--- src/rtl/serial_addsub_pkg.sv ---
// Shared types and constants for the bit-serial adder/subtractor.
// The counter width is a function because a package cannot see the top's WIDTH.
package serial_addsub_pkg;

    typedef enum logic [1:0] {
        IDLE = 2'd0,
        RUN  = 2'd1,
        DONE = 2'd2
    } state_t;

    localparam logic MODE_ADD = 1'b0;
    localparam logic MODE_SUB = 1'b1;

    // CNT_W for a given WIDTH; a 1-bit build still needs a 1-bit counter.
    function automatic int cntWidth(input int width);
        return (width > 1) ? $clog2(width) : 1;
    endfunction

endpackage

--- src/rtl/serial_addsub_fa_slice.sv ---
// Combinational 1-bit full adder.
// The top reuses this single slice on every RUN cycle.
module fa_slice (
    input  logic i_a,
    input  logic i_b,
    input  logic i_c,
    output logic o_s,
    output logic o_co
);

    assign o_s  = i_a ^ i_b ^ i_c;
    assign o_co = (i_a & i_b) | (i_a & i_c) | (i_b & i_c);

endmodule

--- src/rtl/serial_addsub.sv ---
// Bit-serial adder/subtractor: one bit per clock, LSB first, through one full-adder slice.
// Subtraction is computed as A + ~B + ~borrow_in, so the final carry is inverted into a borrow.
module serial_addsub
    import serial_addsub_pkg::*;
#(
    parameter int WIDTH = 8
) (
    input  logic             clk,
    input  logic             rst_n,
    input  logic             in_valid,
    output logic             in_ready,
    input  logic             mode,
    input  logic [WIDTH-1:0] a,
    input  logic [WIDTH-1:0] b,
    input  logic             cin,
    output logic             out_valid,
    input  logic             out_ready,
    output logic [WIDTH-1:0] result,
    output logic             cout,
    output logic             ovf,
    output logic             zero
);

    localparam int CNT_W = cntWidth(WIDTH);

    state_t           r_state;
    state_t           w_nextState;
    logic [WIDTH-1:0] r_aSh;
    logic [WIDTH-1:0] r_bSh;
    logic [WIDTH-1:0] r_res;
    logic [WIDTH-1:0] w_resNext;
    logic [CNT_W-1:0] r_cnt;
    logic             r_c;
    logic             r_mode;
    logic             r_cMsbIn;
    logic             w_s;
    logic             w_co;
    logic             w_accept;
    logic             w_lastBit;

    fa_slice u_fa (
        .i_a  (r_aSh[0]),
        .i_b  (r_bSh[0]),
        .i_c  (r_c),
        .o_s  (w_s),
        .o_co (w_co)
    );

    assign w_accept  = (r_state == IDLE) && in_valid;
    assign w_lastBit = (r_state == RUN) && (r_cnt == CNT_W'(WIDTH - 1));

    always_ff @(posedge clk or negedge rst_n) begin
        if (!rst_n) r_state <= IDLE;
        else        r_state <= w_nextState;
    end

    always_comb begin
        w_nextState = r_state;
        case (r_state)
            IDLE:    if (in_valid)  w_nextState = RUN;
            RUN:     if (w_lastBit) w_nextState = DONE;
            DONE:    if (out_ready) w_nextState = IDLE;
            default: w_nextState = IDLE;
        endcase
    end

    // Result and flags are shown only in DONE so that partial sums never leak out.
    always_comb begin
        in_ready  = (r_state == IDLE);
        out_valid = (r_state == DONE);
        result    = (r_state == DONE) ? r_res : '0;
        cout      = (r_state == DONE) & (r_c ^ r_mode);
        ovf       = (r_state == DONE) & (r_cMsbIn ^ r_c);
        zero      = (r_state == DONE) & (r_res == '0);
    end

    always_comb begin
        w_resNext            = r_res >> 1;
        w_resNext[WIDTH-1]   = w_s;
    end

    always_ff @(posedge clk or negedge rst_n) begin
        if (!rst_n) begin
            r_aSh    <= '0;
            r_bSh    <= '0;
            r_res    <= '0;
            r_cnt    <= '0;
            r_c      <= 1'b0;
            r_mode   <= MODE_ADD;
            r_cMsbIn <= 1'b0;
        end else if (w_accept) begin
            r_aSh    <= a;
            r_bSh    <= b ^ {WIDTH{mode}};
            r_mode   <= mode;
            r_c      <= cin ^ mode;
            r_cnt    <= '0;
            r_cMsbIn <= 1'b0;
        end else if (r_state == RUN) begin
            r_res <= w_resNext;
            r_aSh <= r_aSh >> 1;
            r_bSh <= r_bSh >> 1;
            r_c   <= w_co;
            r_cnt <= r_cnt + CNT_W'(1);
            if (w_lastBit) r_cMsbIn <= r_c;
        end
    end

endmodule

--- config.mk ---
export PLATFORM = asap7
export DESIGN_NAME = serial_addsub
export DESIGN_NICKNAME = d
export VERILOG_FILES = /design/src/rtl/serial_addsub_pkg.sv /design/src/rtl/serial_addsub_fa_slice.sv /design/src/rtl/serial_addsub.sv
export SDC_FILE = /design/constraint.sdc
export NUM_CORES = 1
export LEC_CHECK = 0
export BUFFER_PORTS_ARGS = -buffer_cell BUFx2_ASAP7_75t_R
export CORE_AREA = 1.2 1.2 10.2 10.4
export CORNER = BC
export CTS_CLUSTER_DIAMETER = 25
export CTS_CLUSTER_SIZE = 40
export DETAILED_ROUTE_END_ITERATION = 10
export DIE_AREA = 0 0 11.4 11.6
export GPL_ROUTABILITY_DRIVEN = 0
export PLACE_DENSITY = 0.67
export SLEW_MARGIN = 10
export SYNTH_ARGS = -nofsm -noshare
export SYNTH_HDL_FRONTEND = slang
export SYNTH_SLANG_ARGS = --single-unit
export TNS_END_PERCENT = 5
--- constraint.sdc ---
# times in ps, capacitances in fF
create_clock -name clk -period 170 [get_ports clk]
set_input_delay 8.5 -clock clk [delete_from_list [all_inputs] [get_ports clk]]
set_output_delay 8.5 -clock clk [all_outputs]
set_load 3 [all_outputs]
Word-level counts from Yosys, hierarchy flattened
Index checks and enable logic that the tools add are counted.
- bits in registers: 32
- latch bits: 0
- memory bits (writable): 0
- memory bits (read-only): 0
- input bits: 22
- output and inout bits: 13
- logic and storage cells: 55
- memories kept: 0
- add/subtract/negate cells: 1
- $mul: 0
- divide/modulo/power cells: 0
- order comparisons: 0
- equality and inequality tests: 6
- shift-type cells: 0
- multiplexer cells: 16
- bitwise operators: 15
- reductions and logical operators: 9
- operators with widths (operator ; count):
    $mux 8 ; 5
    $logic_not 8->1 ; 1
    $xor 8x8->8 ; 1
    $and 1x1->1 ; 6
    $mux 2 ; 3
    $mux 3 ; 2
    $pmux 2 s3 ; 1
    $mux 1 ; 5
    $xor 1x1->1 ; 5
    $ne 2x2->1 const B ; 2
    $reduce_and 2->1 ; 2
    $reduce_bool 2->1 ; 2
    $add 3x1->3 const B ; 1
    $eq 3x3->1 const B ; 1
    $reduce_and 3->1 ; 1
    $eq 2x1->1 const B ; 1
    $eq 2x2->1 const B ; 1
    $logic_and 1x1->1 ; 2
    $logic_not 2->1 ; 1
    $ne 2x1->1 const B ; 1
    $or 1x1->1 ; 2
    $not 1->1 ; 1

Logic depth before layout (Yosys ltp)
Gate-level depths: netlist of run 1.
- depth after elaboration: 5
- mapped depth: 5
- gate-level depth less buffers: 5

Hierarchy
From an unflattened synthesis of run 1, not the netlist that was laid out.
- cells, all modules: 181
- area, all modules: 27.367 µm²
- by module, submodules not included (module ; times used ; cells each ; area an instance (µm²) ; seq. area each (µm²)):
    serial_addsub ; 1 ; 178 ; 27.017 ; 12.131
    fa_slice ; 1 ; 3 ; 0.350 ; 0.000

Least setup slack after synthesis of run 1
Ideal clock, no wire load.
- kind: register to register
- start point: register r_state[0]
- end point: register r_bSh[0]
- setup time: 14.7 ps
- arrival time: 129.5 ps
- required time: 155.3 ps
- setup slack: 25.7 ps
- stages on the path, launching flop included: 6
- path buffers: 2
- clock period less this slack: 144.3 ps
- cell sequence: DFFASRHQNx1 BUFx6f AND3x4 BUFx3 AND2x2 AO31x2
- word-level cells in the longest chain between the ends: 3
- elaborated cells between the ends (all ways): 5
- those cells by class: eq/ne: 1; mux: 1; reduce/logical: 3
- ends and longest elaborated chain (element ; RTL line ; text):
    start: declaration ; serial_addsub.sv:26 ; state_t r_state;
    start signal: assignment ; serial_addsub.sv:54 ; else r_state <= w_nextState;
    $logic_not 2->1 ; serial_addsub.sv:49 ; assign w_accept = (r_state == IDLE) && in_valid;
    $logic_and 1x1->1 ; serial_addsub.sv:49 ;
    $mux 8 or $reduce_bool 2->1 (tied branches) ; -- ;
    end signal: assignment ; serial_addsub.sv:93 ; r_bSh <= b ^ {WIDTH{mode}};
    end signal: assignment ; serial_addsub.sv:101 ; r_bSh <= r_bSh >> 1;
    end: declaration ; serial_addsub.sv:29 ; logic [WIDTH-1:0] r_bSh;
Several ways; a longest one is shown, not always the timed one.
A chain may end at the register's enable or synchronous reset.

Worst setup path after layout of run 1
- start point: register r_c
- end point: output cout
- word-level cells in the longest chain between the ends: 2
- ends and longest elaborated chain (element ; RTL line ; text):
    start: declaration ; serial_addsub.sv:33 ; logic r_c;
    start signal: assignment ; serial_addsub.sv:95 ; r_c <= cin ^ mode;
    start signal: assignment ; serial_addsub.sv:102 ; r_c <= w_co;
    $xor 1x1->1 ; serial_addsub.sv:72 ; cout = (r_state == DONE) & (r_c ^ r_mode);
    $and 1x1->1 ; serial_addsub.sv:72 ;
    end: declaration ; serial_addsub.sv:19 ; output logic cout,
No other way between the ends.

==> flow_metrics.tcl, run 1 <==
set metrics [dict create \
    p_sw_mw 0.585 \
    cts_root_buffer "BUFx2" \
    hold_viol_final 0 \
    crit_fanout 3 \
    comb_power_share 0.556 \
    status "finished clean" \
    ys.flop_type "DFFASRHQNx1" \
    grt_pass1_vias 1856 \
    avgViaCountPerCell 5.76 \
    hp-class "in -> async" \
    clockBufferDepth 2 \
    grt_pass1_wl_um 839 \
    required_ps 162 \
    finalClockSkew_ps 3.00 \
    power_density_nw_per_um2 43700 \
    slew_violations 0 \
    tritoncts "done" \
    clockPowerShare 0.080 \
    grt_util_all_layers 0.0487 \
    wl_m4_um 47 \
    postPlaceCellArea_um2 33.3 \
    synthesis.area_um2 27.9 \
    die_area_um2 132 \
    setup_violations 0 \
    syn_avg_cell_area_um2 0.151 \
    htreeDepth 2 \
    maxClockFrequency_mhz 6010 \
    yosysTopAreaCell "DFFASRHQNx1" \
    dp_hpwl_um 366 \
    syn_to_final_growth_pct 28.0 \
    final_common_cell "BUFx2" \
    startpoint_type "flip-flop" \
    yosys-top-cells-area "DFFASRHQNx1, AO31x2, XOR2x2, AO21x1, AND3x1" \
    clk_latency_ps 36 \
    p_int_mw 0.976 \
    m4_usage 0.0179 \
    m2_length_um 185 \
    worst_slew_pin_slew_ps 93.4 \
    nets 299 \
    use_m2 0.103 \
    wl_m3_um 232 \
    period_share 0.979 \
    syn-instance-count 185 \
    p_leak_nw 18.6 \
    layout-drive-gt1-share 0.420 \
    drc 0 \
    avgRoutedWirePerCell_um 1.45 \
    synth_cell_type_count 31 \
    wl_um 492 \
    ir_drop_mv 8.86 \
    seqPwrFrac 0.364 \
    period_needed_ps 167 \
    ios 35 \
    clock_sinks 32 \
    start_util 0.352 \
    ys_async_sr_fraction 1.00 \
    final_area_um2 35.7 \
    numCtsBuffers 5 \
    clk_pin_slew_ps 20 \
    worstPathArrival_ps 158 \
    ant_nets 0 \
    portBuffers 34 \
    crit_type "reg -> out" \
    final.hold.worst_slack_ps 5.28 \
    vias 1960 \
    ys_seq_elements 32 \
    firstDrtPassIters 2 \
    die_x_um 11.4 \
    gr-usage-m3 0.0934 \
    grt_max_degree 30 \
    die_height_um 11.6 \
    grt_overflow 0 \
    synth.yosys.seq_area_share 0.435 \
    synth.top_cell.area_share 0.435 \
    rsz0062_at_grt "yes" \
    maxCapViolations 0 \
    sw_frac_of_total 0.375 \
    coreArea_um2 79.4 \
    synth_warnings 1 \
    drt_iter0_markers 52 \
    most-common-layout-cells "BUFx2, DFFASRHQNx1, TIEHIx1" \
    crit_path_end_kind "output port" \
    antenna_cells 0 \
    rows 33 \
    max_slew_margin 0.708 \
    grt_busiest_layer "M2" \
]
==> state kept, by name, summed over array words and instances, names as in the netlist <==
| signal | flops |
|---|---|
| r_res | 8 |
| r_mode | 1 |
| r_cMsbIn | 1 |
| r_bSh | 8 |
| r_state | 2 |
| r_aSh | 8 |
| r_cnt | 3 |
| r_c | 1 |
==> cell type report <==
cell class                      instances  area, µm²
Clock buffer                            5      0.365
Fill cell                             401       43.7
Inverter                               24       1.11
Multi-Input combinational cell        114       13.3
Sequential cell                        32       12.1
Tap cell                               66       1.92
Tie cell                               32       1.40
Timing Repair Buffer                   67       5.51
==> metrics by stage <==
stage          power, mW   util  std cells  TNS [ps]  worst slack [ps]
2_1_floorplan       1.33      -        216         0              25.7
3_3_place_gp        1.40  0.419        312         0              12.6
3_5_place_dp        1.41  0.419        312         0              11.3
4_1_cts             1.56  0.445        338         0             0.292
5_1_grt             1.63  0.450        340     -6.53             -2.62
6_report            1.56  0.450        340         0              3.49
==> logic make-up after synthesis <==
logic type               after synthesis  synth area share
flip-flops                            32             0.435
other                                  1           0.00157
AND/OR/NAND/NOR                       52             0.175
AO/OA/AOI/OAI                         50             0.231
buffers and inverters                 38            0.0878
adder cells (fa/ha/maj)                1           0.00731
XOR/XNOR                              11            0.0632
==> per-layer routing <==
layer  up-vias  share of wire
M6           0              0
M4          23          0.096
M3         109           0.47
M7           -              0
M1         773              -
M5           0          0.053
M2        1055           0.38
==> worst paths after layout <==
check	slack, ps	cells after the start	from	to
min	5	3	rst_n	r_aSh[3]$_DFFE_PN0P_
min in group clk	6	4	a[3]	r_aSh[3]$_DFFE_PN0P_
max reg2reg	5	5	r_state[1]$_DFFE_PN0P_	r_bSh[0]$_DFFE_PN0P_
min reg2reg	43	1	r_res[0]$_DFFE_PN0P_	r_res[0]$_DFFE_PN0P_
max in group asynchronous	113	4	rst_n	r_aSh[6]$_DFFE_PN0P_
max	3	4	r_c$_DFFE_PN0P_	cout
==> power groups by stage <==
| stage | clock network [mW] | registers [mW] | logic, mW |
|---|---|---|---|
| 2_1_floorplan | 0 | 0.569 | 0.758 |
| 3_3_place_gp | 0 | 0.585 | 0.816 |
| 3_5_place_dp | 0 | 0.587 | 0.822 |
| 4_1_cts | 0.127 | 0.570 | 0.859 |
| 5_1_grt | 0.136 | 0.578 | 0.911 |
| 6_report | 0.124 | 0.569 | 0.868 |
==> Yosys cell counts (2+ instances only) <==
cell type / number
DFFASRHQNx1: 32
AO31x2: 9
AND2x2: 9
BUFx2: 8
BUFx3: 2
OR3x1: 10
AO32x1: 7
AO21x2: 3
XOR2x2: 11
AND3x1: 14
AO21x1: 16
NOR2x1: 10
INVx1: 21
AND4x1: 3
AOI21x1: 8
OA211x2: 3
INVx2: 2
BUFx6f: 4
==> critical path, cell delays in order, from the launching register on <==
cell	delay, ps
DFFASRHQNx1	46
BUFx3	19
XOR2x2	23
AND3x1	18
BUFx3	15
==> what timing repair did <==
| item | CTS | global route |
|---|---|---|
| hold buffers | 17 | 0 |
| gates resized for setup | 1 | 14 |
| hold endpoints to repair | 43 | 0 |
| setup buffers | 4 | 2 |
| setup endpoints to repair | 10 | 12 |
| pin swaps | 1 | 3 |
No activity file was read; power rests on OpenSTA's default activity.
==> inputs of run 2 (changes only) <==
- REMOVE_ABC_BUFFERS: unset -> 1
- SKIP_CTS_REPAIR_TIMING: unset -> 1
==> run 2 against run 1 <==
Effect of this change:
- the run now ends with setup timing unresolved
- cell area is 4.4% higher
- wire length rose by 13%
- fmax fell by 8.9%
- combinational power is 7.1% higher
- clock skew down 0.27 ps
- clock-buffer cell count up 2
- via count increased by 3.6%
- first-iteration DRC count increased by 12%
- global-route usage about the same
- sequential share of layout area down 1.4 points
- largest cell class unchanged
- largest power group unchanged
==> flow_metrics.tcl, run 2 (synthesis results as in run 1) <==
set metrics [dict create \
    start_util 0.352 \
    setup_slack_ps -12.9 \
    period_share 1.08 \
    violations "setup timing" \
    grt_pass1_wl_um 848 \
    hp-class "in -> async" \
    startpoint "r_state[0]$_DFFE_PN0P_" \
    cts_root_buffer "BUFx2" \
    top_regs "r_aSh (8), r_bSh (8), r_res (8)" \
    maxClockFrequency_mhz 5470 \
    tritoncts "done" \
    wl_um 554 \
    p_leak_nw 20.3 \
    avgViaCountPerCell 5.77 \
    clock_sinks 32 \
    crit_fanout 8 \
    maxCapViolations 0 \
    period_needed_ps 183 \
    fin_setup_tns_ps -114 \
    drt_iter0_markers 58 \
    final_common_cell "BUFx2" \
    worstPathArrival_ps 174 \
    ios 35 \
    die_area_um2 132 \
    die_height_um 11.6 \
    power_density_nw_per_um2 45500 \
    cp_common_cell "BUFx6f" \
    dp_hpwl_um 392 \
    antenna_cells 0 \
    startpoint_type "flip-flop" \
    numCtsBuffers 5 \
    required_ps 162 \
    die_x_um 11.4 \
    rows 33 \
    portBuffers 34 \
    fin_util 0.470 \
    grt_util_all_layers 0.0486 \
    clk_latency_ps 37 \
    rsz0062_at_grt "yes" \
    crit_path_end_kind "output port" \
    path_cells "BUFx6f -> NAND2x2 -> BUFx6f -> NOR2x1 -> BUFx3" \
    status "complete, but fails checks" \
    drc 0 \
    hold_viol_final 0 \
    setup_violations 11 \
    vias 2031 \
    critical-path-slowest-cell "DFFASRHQNx1" \
    final.hold.worst_slack_ps 1.38 \
    crit_type "reg -> out" \
    avgRoutedWirePerCell_um 1.57 \
    ir_drop_mv 8.17 \
    slew_violations 0 \
    finalClockSkew_ps 2.73 \
    pre_cts_slack_ps 10.6 \
    clockBufferDepth 2 \
    firstDrtPassIters 3 \
    cpPeakStageDelay_ps 55 \
    nets 308 \
    grt_pass1_vias 1838 \
    fillers 426 \
    grt_max_degree 33 \
    max_slew_margin 0.721 \
    ant_nets 0 \
    htreeDepth 2 \
    rr_startpoint "r_state[0]$_DFFE_PN0P_" \
    coreArea_um2 79.4 \
    syn_to_final_growth_pct 33.6 \
    grt_overflow 0 \
    clk_pin_slew_ps 22 \
    most-common-layout-cells "BUFx2, DFFASRHQNx1, TIEHIx1" \
    layout-drive-gt1-share 0.451 \
    worst_slew_pin_slew_ps 89.2 \
]
run 2: cell count changes in the layout (fill, tap and decap cells not counted), sizes merged:
| cell | delta |
|---|---|
| BUF | +11 |
| INV | +1 |
run 2: worst max-delay path, delay by kind of cell (launching register included):
| kind | cells | cell delay, ps |
|---|---|---|
| buffers and inverters | 3 | 56 |
| DFF | 1 | 55 |
| and+or+nand+nor | 2 | 24 |
run 2: area by class of cell:
class	count	area (µm²)	area share
clock buffers	7	0.714	0.0192
flip-flops and latches	32	12.1	0.325
clock inverters	1	0.0729	0.00195
multi-input cells	114	13.5	0.361
inverters	24	1.15	0.0309
tie cells	32	1.40	0.0375
well taps	66	1.92	0.0516
repair buffers	76	6.43	0.172
run 2: stage by stage:
| step | cell area, µm² | total power [mW] | cells |
|---|---|---|---|
| 3_3_place_gp | 33.5 | 1.42 | 313 |
| 6_report | 37.3 | 1.70 | 352 |
| 3_5_place_dp | 33.5 | 1.43 | 313 |
| 4_1_cts | 34.2 | 1.62 | 321 |
| 2_1_floorplan | 27.9 | 1.27 | 202 |
| 5_1_grt | 37.3 | 1.75 | 352 |
run 2: report_power, final:
| part | switching (mW) | internal [mW] | leakage [nW] |
|---|---|---|---|
| Sequential | 0.100 | 0.472 | 3.72 |
| Clock | 0.0980 | 0.0953 | 0.571 |
| Combinational | 0.428 | 0.502 | 16.0 |
| Total | 0.627 | 1.07 | 20.3 |
run 2: worst paths after layout:
check                                    endpoint  slack [ps]  cells after the start
setup / recovery                        result[2]         -13                      5
hold / removal               r_aSh[0]$_DFFE_PN0P_           1                      3
setup reg to reg             r_cnt[1]$_DFFE_PN0P_         0.9                      6
hold reg to reg              r_res[0]$_DFFE_PN0P_          45                      1
max in group asynchronous  r_state[0]$_DFFE_PN0P_         117                      4
min in group clk             r_aSh[5]$_DFFE_PN0P_           4                      4
run 2: metal layers:
layer / vias up / wire length (µm) / global-route usage
M3: 91 / 277 / 0.0934
M6: 0 / 0 / 0
M4: 22 / 35 / 0.0194
M2: 1125 / 221 / 0.107
M5: 0 / 20 / 0.0173
M7: - / 0 / 0
M1: 793 / - / -
==> inputs of run 3 (changes only) <==
- SKIP_LAST_GASP: unset -> 1
==> run 3 against run 2 <==
Effect of this change:
- the run still ends with setup timing unresolved
- clock-buffer cell count is the same
- wire length shrank 0.54%
- combinational power shrank 2%
- utilization shrank 0.44 points
- critical path type unchanged
- largest cell class unchanged
==> flow_metrics.tcl, run 3 (synthesis results as in run 1) <==
set metrics [dict create \
    power.total_mw 1.68 \
    clk_pin_slew_ps 22 \
    drc 0 \
    wl_um 551 \
    layout-drive-gt1-share 0.444 \
    startpoint "r_state[1]$_DFFE_PN0P_" \
    start_util 0.352 \
    grt_overflow 0 \
    tritoncts "done" \
    grt_pass1_vias 1838 \
    setup_slack_ps -12.5 \
    p_leak_nw 19.8 \
    clk_latency_ps 37 \
    required_ps 162 \
    crit_buf_inv 4 \
    finalNonFillerCells 352 \
    grt_util_all_layers 0.0486 \
    avgViaCountPerCell 5.83 \
    status "complete, but fails checks" \
    htreeDepth 2 \
    grt_pass1_wl_um 848 \
    r2r_cells 6 \
    reg2reg_slack_ps -7 \
    dp_hpwl_um 392 \
    grt_max_degree 33 \
    crit_path_end_kind "output port" \
    die_x_um 11.4 \
    firstDrtPassIters 3 \
    final_common_cell "BUFx2" \
    cpPeakStageDelay_ps 48 \
    portBuffers 34 \
    period_share 1.07 \
    period_needed_ps 183 \
    worstPathArrival_ps 174 \
    die_height_um 11.6 \
    hold_viol_final 0 \
    ios 35 \
    ant_nets 0 \
    worst_slew_pin_slew_ps 88.9 \
    finalClockSkew_ps 2.56 \
    startpoint_type "flip-flop" \
    maxCapViolations 0 \
    power_density_nw_per_um2 45500 \
    path_cells "BUFx6f -> INVx4 -> NAND2x2 -> BUFx3 -> NOR2x1 -> BUFx2" \
    path_delay_family "buffers and inverters" \
    die_area_um2 132 \
    drt_iter0_markers 59 \
    antenna_cells 0 \
    violations "setup timing" \
    clockBufferDepth 2 \
    rows 33 \
    most-common-layout-cells "BUFx2, DFFASRHQNx1, TIEHIx1" \
    maxClockFrequency_mhz 5480 \
    max_slew_margin 0.722 \
    ir_drop_mv 8.14 \
    rr_endpoint "r_res[0]$_DFFE_PN0P_" \
    rr_startpoint "r_state[0]$_DFFE_PN0P_" \
    cts_root_buffer "BUFx2" \
    crit_fanout 7 \
    setup_violations 21 \
    placed_cells 313 \
    top_regs "r_aSh (8), r_bSh (8), r_res (8)" \
    syn_to_final_growth_pct 32.4 \
    nets 308 \
    crit_type "reg -> out" \
    clock_sinks 32 \
    vias 2053 \
    avgRoutedWirePerCell_um 1.57 \
    critical-path-slowest-cell "DFFASRHQNx1" \
    coreArea_um2 79.4 \
    hp-class "in -> async" \
    numCtsBuffers 5 \
    slew_violations 0 \
    final.hold.worst_slack_ps 1.84 \
    rsz0062_at_grt "yes" \
]
==> run 3: metal layers <==
metal,vias up,GRT usage,wire (µm)
M1,794,-,-
M2,1141,0.107,222
M3,96,0.0934,272
M4,22,0.0194,36
M5,0,0.0173,20
M6,0,0,0
M7,-,0,0
==> run 3: worst max-delay path by stage <==
stage | to | slack (ps) | cells after the start
6_report | result[5] | -13 | 6
5_1_grt | result[3] | -19 | 5
4_1_cts | zero | -33 | 5
3_5_place_dp | zero | 11 | 5
3_3_place_gp | zero | 12 | 5
2_1_floorplan | r_cnt[1]$_DFFE_PN0P_ | -73 | 3
==> run 3: power by group <==
group	switching [mW]	internal, mW
Combinational	0.421	0.495
Sequential	0.100	0.472
Clock	0.0975	0.0953
==> run 3: layout make-up <==
cell class                      instances  area [µm²]
Clock buffer                            7       0.714
Sequential cell                        32        12.1
Inverter                               24        1.12
Timing Repair Buffer                   76        6.30
Fill cell                             435        42.4
Multi-Input combinational cell        114        13.3
Clock inverter                          1      0.0729
Tap cell                               66        1.92
Tie cell                               32        1.40
==> run 3: tightest hold or removal path: stages <==
cell	delay (ps)
BUFx2	10
BUFx2	11
BUFx2	35
==> run 3: per-stage QoR <==
step                      setup TNS [ps]   util  setup slack (ps)  instance area, µm²
final                               -168  0.465             -12.5                36.9
after global routing                -292  0.465             -19.3                36.9
after CTS                           -302  0.431             -33.1                34.2
after detailed placement               0  0.421              10.6                33.5
after global placement                 0  0.421              12.4                33.5
after floorplan                    -1900      -             -73.2                27.9
